$ cat src/rtl/pc_gen.sv
// pc_gen: program counter for the rv32i fetch stage.
// Produces the fetch address and a valid/ready request towards instruction
// memory. The PC steps forward after each accepted fetch and can be redirected
// by a relative branch, an absolute jump, a trap entry or an mret. A redirect
// target that is not aligned to the instruction step becomes a trap to
// i_trap_vec. That case raises a one-cycle o_misaligned pulse and records the
// offending target in o_bad_addr.

`ifndef BOOT_ADDR
`define BOOT_ADDR 32'h0000_0000
`endif

`ifndef PC_STEP
`define PC_STEP 4
`endif

module pc_gen #(
   parameter int unsigned     XLEN       = 32,
   parameter logic [XLEN-1:0] BOOT_ADDR  = `BOOT_ADDR,
   parameter int unsigned     PC_STEP    = `PC_STEP,
   parameter int unsigned     ALIGN_BITS = 2
) (
   input  logic            i_clk,
   input  logic            i_rst,
   input  logic            i_stall,
   input  logic            i_redirect_valid,
   input  logic            i_redirect_sel,
   input  logic [XLEN-1:0] i_pc_in,
   input  logic            i_trap,
   input  logic [XLEN-1:0] i_trap_vec,
   input  logic            i_mret,
   input  logic            i_fetch_ready,
   output logic            o_fetch_valid,
   output logic [XLEN-1:0] o_pc_out,
   output logic [XLEN-1:0] o_pc_plus_step,
   output logic [XLEN-1:0] o_epc,
   output logic            o_misaligned,
   output logic [XLEN-1:0] o_bad_addr
);

   // Sequential increment and the mask of target bits that must be zero.
   // The mask form also covers ALIGN_BITS == 0 without a zero-width slice.
   localparam logic [XLEN-1:0] STEP       = XLEN'(PC_STEP);
   localparam logic [XLEN-1:0] ALIGN_MASK = XLEN'((64'd1 << ALIGN_BITS) - 64'd1);

   // BOOT is the single cycle after reset with no fetch request. RUN issues
   // a request. WAIT means that request is being held under back-pressure.
   typedef enum logic [1:0] {
      ST_BOOT = 2'd0,
      ST_RUN  = 2'd1,
      ST_WAIT = 2'd2
   } state_t;

   state_t          r_state;
   state_t          w_state_nxt;

   logic [XLEN-1:0] r_pc;
   logic [XLEN-1:0] r_epc;
   logic [XLEN-1:0] r_bad_addr;
   logic            r_misaligned;

   logic [XLEN-1:0] w_pc_nxt;
   logic [XLEN-1:0] w_epc_nxt;
   logic [XLEN-1:0] w_bad_addr_nxt;
   logic            w_misaligned_nxt;

   logic [XLEN-1:0] w_pc_plus_step;
   logic [XLEN-1:0] w_rel_target;
   logic [XLEN-1:0] w_abs_target;
   logic [XLEN-1:0] w_target;
   logic            w_target_bad;
   logic            w_active;

   // Redirect targets. All sums wrap silently modulo 2^XLEN, and a negative
   // i_pc_in works as a backward branch through two's-complement wrap.
   assign w_pc_plus_step = r_pc + STEP;
   assign w_rel_target   = r_pc + i_pc_in;
   assign w_abs_target   = {i_pc_in[XLEN-1:1], 1'b0};
   assign w_target       = i_redirect_sel ? w_abs_target : w_rel_target;
   assign w_target_bad   = |(w_target & ALIGN_MASK);

   // The fetch request is valid in every state except BOOT.
   assign w_active = (r_state != ST_BOOT);

   // Next-state and next-datapath decode. The priority is trap, stall, mret,
   // redirect, handshake, hold. Any event takes the FSM back to RUN, because
   // the new PC is a fresh request and the pending fetch is dropped.
   always_comb begin
      // NOTE: every output of this block gets a default first, so no path
      // leaves a variable unassigned and no latch can be inferred.
      w_state_nxt      = r_state;
      w_pc_nxt         = r_pc;
      w_epc_nxt        = r_epc;
      w_bad_addr_nxt   = r_bad_addr;
      w_misaligned_nxt = 1'b0;

      unique case (r_state)
         ST_BOOT: begin
            // Events and handshakes are ignored while BOOT lasts.
            w_state_nxt = ST_RUN;
         end

         ST_RUN, ST_WAIT: begin
            if (i_trap) begin
               // Trap entry overrides stall and drops a simultaneous mret.
               w_pc_nxt    = i_trap_vec;
               w_epc_nxt   = r_pc;
               w_state_nxt = ST_RUN;
            end else if (i_stall) begin
               // Hold everything. The requester re-asserts redirect or mret.
               w_state_nxt = r_state;
            end else if (i_mret) begin
               w_pc_nxt    = r_epc;
               w_state_nxt = ST_RUN;
            end else if (i_redirect_valid) begin
               w_state_nxt = ST_RUN;
               if (w_target_bad) begin
                  // A misaligned target is taken as a trap to the handler.
                  w_misaligned_nxt = 1'b1;
                  w_bad_addr_nxt   = w_target;
                  w_epc_nxt        = r_pc;
                  w_pc_nxt         = i_trap_vec;
               end else begin
                  w_pc_nxt = w_target;
               end
            end else if (i_fetch_ready) begin
               // Fetch accepted: advance and issue the next request.
               w_pc_nxt    = w_pc_plus_step;
               w_state_nxt = ST_RUN;
            end else begin
               // Back-pressure: keep the request stable until it is accepted.
               w_state_nxt = ST_WAIT;
            end
         end

         default: begin
            w_state_nxt = ST_BOOT;
         end
      endcase
   end

   // FSM state register with synchronous active-low reset.
   always_ff @(posedge i_clk) begin
      // NOTE: sequential state uses non-blocking assignments only. Every
      // register updates from values taken before the edge, whatever order
      // the blocks run in.
      if (!i_rst) begin
         r_state <= ST_BOOT;
      end else begin
         r_state <= w_state_nxt;
      end
   end

   // PC, exception PC, misalignment pulse and bad address registers.
   always_ff @(posedge i_clk) begin
      // NOTE: every register here has a defined reset value. Reset forces
      // BOOT and so drops any fetch that was waiting for a handshake.
      if (!i_rst) begin
         r_pc         <= BOOT_ADDR;
         r_epc        <= '0;
         r_bad_addr   <= '0;
         r_misaligned <= 1'b0;
      end else begin
         r_pc         <= w_pc_nxt;
         r_epc        <= w_epc_nxt;
         r_bad_addr   <= w_bad_addr_nxt;
         r_misaligned <= w_misaligned_nxt;
      end
   end

   assign o_fetch_valid  = w_active;
   assign o_pc_out       = r_pc;
   assign o_pc_plus_step = w_pc_plus_step;
   assign o_epc          = r_epc;
   assign o_misaligned   = r_misaligned;
   assign o_bad_addr     = r_bad_addr;

endmodule

$ cat config.mk
export PLATFORM = asap7
export DESIGN_NAME = pc_gen
export DESIGN_NICKNAME = d
export VERILOG_FILES = /design/src/rtl/pc_gen.sv
export SDC_FILE = /design/constraint.sdc
export NUM_CORES = 1
export LEC_CHECK = 0
export BUFFER_PORTS_ARGS = -buffer_cell BUFx2_ASAP7_75t_R
export CAP_MARGIN = 20
export CORE_ASPECT_RATIO = 1.75
export CORE_UTILIZATION = 62
export CORNER = BC
export DETAILED_ROUTE_END_ITERATION = 10
export PLACE_DENSITY = 0.95
export SYNTH_ARGS = -nofsm -noshare
export SYNTH_HDL_FRONTEND = slang
export SYNTH_SLANG_ARGS = --single-unit
$ cat constraint.sdc
# times in ps, capacitances in fF
create_clock -name i_clk -period 742 [get_ports i_clk]
set_clock_uncertainty 10 [all_clocks]
set_input_delay 111.3 -clock i_clk [delete_from_list [all_inputs] [get_ports i_clk]]
set_output_delay 111.3 -clock i_clk [all_outputs]
set_load 1 [all_outputs]
==> impl_metrics.toml, run 1 <==
[routing]
routed_wl_um = 3850
drc = 0
drtPass1Iterations = 4
drt-initial-drc-count = 356
vias_per_cell = 8.51
drt-wirelength-per-cell_um = 2.72
final_antenna_net_count = 0
vias = 12100

[cts]
ctsHoldBuffers = 0
tritoncts = "done"
clk_pin_slew_ps = 23
cts_max_path_buffers = 2
clock-root-buffer = "BUFx4"
cts_buffers = 9
clock_latency_ps = 53
clock-sinks = 99
htree_levels = 3
post_cts.repair.setup_buffers = 0
post_cts_resized = 0

[floorplanning]
num_rows = 71
fp.dieH_um = 21.3
dieWidth_um = 13.0
pin_count = 202
core_area_um2 = 210
start_util_pct = 62.8
dieArea_um2 = 278

[synthesis]
synth-seq-cells = 99
synthCells = 1144
synth_top_area_cell = "DFFHQNx1"
synth_common_cells = "136 x AO21x1, 131 x INVx1, 99 x DFFHQNx1"
ys_warn_count = 1
syn_avg_cell_area_um2 = 0.115
syn_area_um2 = 132
synth-seq-area-share_pct = 21.9
synth.distinct_cells = 41
ys_top_cells_by_area = "DFFHQNx1 22%, XNOR2x2 9.1%, AO21x1 9.0%"
postSynth.asyncResetShare_pct = 0
synth_flop_cell = "DFFHQNx1"
synth_nets = 1217
synth_top_area_share_pct = 21.9
yosysMostFrequentCell = "AO21x1"

[finish]
diodes = 0
drive_above_1_share_pct = 47.4
area_growth_syn_to_layout_pct = 11.1
nNetsFinal = 1344
fin_area_um2 = 147

[placement]
dp_hpwl_um = 2920
numPortBuffers = 201
post_dp_cell_area_um2 = 144
finalWeightedCongestion = 0.605

[critical_path]
worst-path-buf-inv = 1
slowest_stage = "DFFHQNx1"
worstSetupStartpointType = "flip-flop"
cp.required_ps = 621
path_class = "flip-flop to output port"
end_kind = "output port"
cp_cell_sequence = "OR5x1 -> OR4x2 -> OR3x1 -> OR4x1 -> OR3x1 -> OR2x2 -> XNOR2x1 -> BUFx2"
worstPathArrival_ps = 385
critPathMaxFanout = 8
crit_top_cell = "OR3x1"
max_stage_delay_ps = 57
cpLargestDelayFamily = "simple AND/OR/NAND/NOR gates"

[global_routing]
grt_pass1_vias = 11100
grt_use_total_pct = 16.4
gr-total-overflow = 0
grt_pass1_wl_um = 5730
grt_max_degree = 100

[sta]
rsz0062_at_grt = "no"
drv_slew = 0
hold_viol = 0
min_period_ps = 506
setup_viol = 0
tightestPinTransition_ps = 242
max_slew_margin_pct = 24.3
setup_tns_ps = 0
fmax_mhz = 1970
fin_crit_sh_pct = 68.3

[run]
cap_violations = 0

[pwr]
p_leak_nw = 98.8
p_per_area_nw_per_um2 = 4410
ir_worst_vdd_mv = 2.16

[hold_path]
hold_path_class = "flip-flop to flip-flop"

[run_status]
status = "finished, final reports clean"
-- flip-flops by register name (all words and copies together) (netlist names) --
| signal | count |
|---|---|
| o_bad_addr | 32 |
| o_epc | 32 |
| o_pc_out | 32 |
| r_state | 2 |
| o_misaligned | 1 |
-- final timing paths --
| path | from | to | slack [ps] | cells past startpoint |
|---|---|---|---|---|
| worst max-delay path | o_pc_out[5]$_SDFFE_PN0P_ | o_pc_plus_step[31] | 236 | 8 |
| worst min-delay path | o_bad_addr[1]$_SDFFE_PN0P_ | o_bad_addr[1]$_SDFFE_PN0P_ | 41 | 2 |
| worst max register to register | o_pc_out[0]$_SDFFE_PN0P_ | o_bad_addr[26]$_SDFFE_PN0P_ | 320 | 8 |
| worst min register to register | o_bad_addr[1]$_SDFFE_PN0P_ | o_bad_addr[1]$_SDFFE_PN0P_ | 41 | 2 |
-- metrics by stage --
step                      hold WS [ps]  std cells  power [mW]  setup WS [ps]  utilization (%)
final                             41.2       1418       0.646            236             69.8
after global routing              42.5       1418       0.658            227             69.8
after CTS                         40.3       1418       0.640            237             69.8
after detailed placement          39.2       1402       0.512            222             68.8
after global placement            38.7       1402       0.509            230             68.8
after floorplan                   35.8       1144       0.461            350                -
-- power by group --
part,switching [mW],internal (mW),total [mW]
Clock,0.0764,0.0599,0.136
Combinational,0.138,0.139,0.278
Sequential,0.0150,0.217,0.232
Total,0.229,0.416,0.646
-- kinds of logic (layout without fill, tap and decap cells) --
kind of cell / count (synthesis) / count (layout) / share of synthesized area (%)
compound gates: 424 / 424 / 36.2
simple gates: 302 / 302 / 20.8
buf+inv: 220 / 352 / 9.38
flops: 99 / 99 / 21.9
xor+xnor: 84 / 84 / 10.2
fa+ha+maj: 15 / 15 / 1.55
-- layer usage --
layer | track usage (%) | routed length, um | vias up | part of all wire [%]
M7 | 0 | 0 | - | 0
M6 | 0 | 0 | 0 | 0
M5 | 8.78 | 325 | 4 | 8.4
M4 | 3.57 | 529 | 247 | 14
M3 | 36.5 | 2020 | 1220 | 52
M2 | 30.6 | 978 | 6300 | 25
M1 | - | - | 4291 | -
-- worst min-delay path, cell delays in order, from the launching register on --
cell	delay [ps]
DFFHQNx1	43
OAI22x1	7
AND2x2	14
-- cell usage in the layout, fill, tap and decap left out, types with 2 or more instances in the layout --
cell type / n
XOR2x2: 7
AO22x1: 13
BUFx12: 3
OR4x1: 9
AND2x2: 86
AOI22x1: 4
AO222x2: 3
AND3x1: 38
AO221x1: 38
DFFHQNx1: 99
NOR2x1: 20
AND4x1: 10
AO32x1: 12
NOR3x1: 2
OR3x1: 42
BUFx4: 9
OR2x2: 21
INVx1: 131
AOI21x1: 14
OAI21x1: 19
OA31x2: 2
BUFx2: 201
AO31x2: 3
OAI22x1: 3
AO21x1: 136
AOI211x1: 5
OA211x2: 93
AO211x2: 5
MAJx2: 14
XNOR2x2: 75
OR5x1: 5
BUFx3: 4
NAND3x1: 5
INVx3: 3
NAND2x1: 61
XNOR2x1: 2
OA21x2: 72
-- layout make-up --
cell class | instances | area (um2)
Multi-Input combinational cell | 825 | 90.7
Fill cell | 1093 | 63.5
Sequential cell | 99 | 28.9
Timing Repair Buffer | 205 | 15.0
Inverter | 131 | 5.73
Tap cell | 142 | 4.14
Clock buffer | 12 | 1.62
Clock inverter | 4 | 0.539
Note: power is estimated with default switching activity, not from simulation.
==> run 2: changes to the inputs <==
- ABC_AREA: not set -> 1
- CORE_UTILIZATION: 62 -> 58
- PLACE_DENSITY: 0.95 -> 0.93
- clock period: 742 -> 490 ps (I/O delays scaled with it)
==> impl_metrics.toml, run 2 <==
[sta]
fmax_mhz = 2530
max_slew_margin_pct = 45.9
fin_ws_ps = 94.3
tightestPinTransition_ps = 173
hold_viol = 0
rsz0062_at_grt = "no"
min_period_ps = 396
fin_crit_sh_pct = 80.7
setup_viol = 0
setup_tns_ps = 0
drv_slew = 0

[cts]
post_cts_resized = 0
tritoncts = "done"
post_cts.repair.setup_buffers = 0
htree_levels = 3
cts_max_path_buffers = 2
ctsHoldBuffers = 0
clock-root-buffer = "BUFx4"
clk_pin_slew_ps = 28
clock-sinks = 99
clock_latency_ps = 56
cts_buffers = 9

[critical_path]
r2r-start = "o_pc_out[0]$_SDFFE_PN0P_"
max_stage_delay_ps = 69
worstPathArrival_ps = 312
rr_endpoint = "o_bad_addr[0]$_SDFFE_PN0P_"
worstRegToRegCells = 13
r2r_slack_ps = 145
worst-path-buf-inv = 1
cp.required_ps = 407
cpLargestDelayFamily = "simple AND/OR/NAND/NOR gates"
path_class = "flip-flop to output port"
end_kind = "output port"
cp_cell_sequence = "NOR2x2 -> AND4x1 -> NAND2x2 -> OR4x1 -> NOR2x1 -> XOR2x2 -> BUFx2"
critPathMaxFanout = 8
worstSetupStartpointType = "flip-flop"
slowest_stage = "DFFHQNx1"

[hold_path]
hold_depth = 1
hold_path_class = "flip-flop to flip-flop"
hold_end = "o_bad_addr[2]$_SDFFE_PN0P_"
min-delay-start = "o_bad_addr[2]$_SDFFE_PN0P_"

[pwr]
ir_worst_vdd_mv = 2.40
clock_power_share_pct = 20.2
design_power_total_mw = 1.02
p_int_uw = 594
power_frac_seq_pct = 35.1
p_leak_nw = 96.3
p_switching_uw = 425
switching_share_pct = 41.7
p_per_area_nw_per_um2 = 6530
comb_power_share_pct = 44.7

[synthesis]
synth.distinct_cells = 39
synth-seq-area-share_pct = 20.5
yosysMostFrequentCell = "INVx1"
synth_top_area_share_pct = 20.5
syn_area_um2 = 141
synth_nets = 1293
postSynth.asyncResetShare_pct = 0
ys_warn_count = 1
synthCells = 1220
synth_flop_cell = "DFFHQNx1"
synth_common_cells = "167 x INVx1, 122 x NAND2x1, 111 x NOR2x1"
syn_avg_cell_area_um2 = 0.116
synth-seq-cells = 99
synth_top_area_cell = "DFFHQNx1"
ys_top_cells_by_area = "DFFHQNx1 20%, AOI21x1 9.0%, OAI21x1 8.0%"

[routing]
final_antenna_net_count = 0
drtPass1Iterations = 5
routed_wl_um = 3710
drt-wirelength-per-cell_um = 2.43
drc = 0
vias_per_cell = 7.55
drt-initial-drc-count = 156
vias = 11500

[floorplanning]
fp.dieH_um = 22.6
dieArea_um2 = 312
core_area_um2 = 240
num_rows = 76
start_util_pct = 58.6
dieWidth_um = 13.8
pin_count = 202

[global_routing]
grt_use_total_pct = 14.3
gr-total-overflow = 0
grt_pass1_vias = 10900
grt_max_degree = 61
grt_pass1_wl_um = 5620

[finish]
fin_area_um2 = 156
mostFrequentLayoutCells = "201 x BUFx2, 167 x INVx1, 122 x NAND2x1"
diodes = 0
nFillCells = 1190
drive_above_1_share_pct = 36.5
final_common_cell = "BUFx2"
area_growth_syn_to_layout_pct = 10.8
nNetsFinal = 1441

[placement]
place_ws_ps = 114
finalWeightedCongestion = 0.613
numPortBuffers = 201
dp_hpwl_um = 3010
post_dp_cell_area_um2 = 154

[run_status]
status = "finished, final reports clean"

[run]
cap_violations = 0
[run 2: changes by cell type after synthesis, sizes merged, moves of 59 or more]
cell and delta:
XOR2 +64, AO21 -59, OAI21 +78, INV +62, AOI21 +95, NAND2 +67, NOR2 +106
[run 2: how the worst max path moves through the flow]
stage	start	endpoint	slack, ps	cells after the start
2_1_floorplan	i_pc_in[0]	o_bad_addr[0]$_SDFFE_PN0P_	184	13
3_3_place_gp	i_pc_in[0]	o_bad_addr[1]$_SDFFE_PN0P_	120	13
3_5_place_dp	i_pc_in[0]	o_bad_addr[1]$_SDFFE_PN0P_	114	13
4_1_cts	o_pc_out[3]$_SDFFE_PN0P_	o_pc_plus_step[17]	97	7
5_1_grt	o_pc_out[3]$_SDFFE_PN0P_	o_pc_plus_step[17]	88	7
6_report	o_pc_out[3]$_SDFFE_PN0P_	o_pc_plus_step[17]	94	7
[run 2: stage by stage]
step                      std cells  hold slack (ps)  util, %
final                          1525             28.6     64.9
after floorplan                1220             25.1        -
after global placement         1509             28.3     63.9
after CTS                      1525             29.0     64.9
after global routing           1525             29.3     64.9
after detailed placement       1509             28.1     63.9
[run 2: routing by layer]
layer	vias to the layer above	routed length [um]	track usage [%]	part of all wire, %
M4	190	419	3.33	11
M2	6150	1020	25.3	27
M1	4274	-	-	-
M3	894	2030	33.5	55
M6	0	1	0	0.027
M7	-	0	0	0
M5	2	247	6.81	6.7
[run 2: kinds of logic (layout without fill, tap and decap cells)]
group,after synthesis,after routing,synth area share (%)
compound gates,444,444,36.2
simple gates,320,320,21.5
flops,99,99,20.5
xor+xnor,91,91,10.4
buf+inv,265,418,11.3
fa+ha+maj,1,1,0.145
[run 2: final cells by class]
type                       instances  area, um2  share of cell area (%)
multi-input combinational        856       96.1                    61.6
sequential                        99       28.9                    18.5
timing repair buffer             209       15.4                    9.83
inverter                         193       8.86                    5.68
tap                              152       4.43                    2.84
clock inverter                     6       1.31                   0.841
clock buffer                      10       1.15                   0.738
[run 2: power groups by stage]
stage / combinational [mW] / clock (mW) / sequential, mW
4_1_cts: 0.452 / 0.204 / 0.358
3_3_place_gp: 0.446 / 0 / 0.369
6_report: 0.456 / 0.206 / 0.358
5_1_grt: 0.470 / 0.213 / 0.360
3_5_place_dp: 0.451 / 0 / 0.370
2_1_floorplan: 0.386 / 0 / 0.357
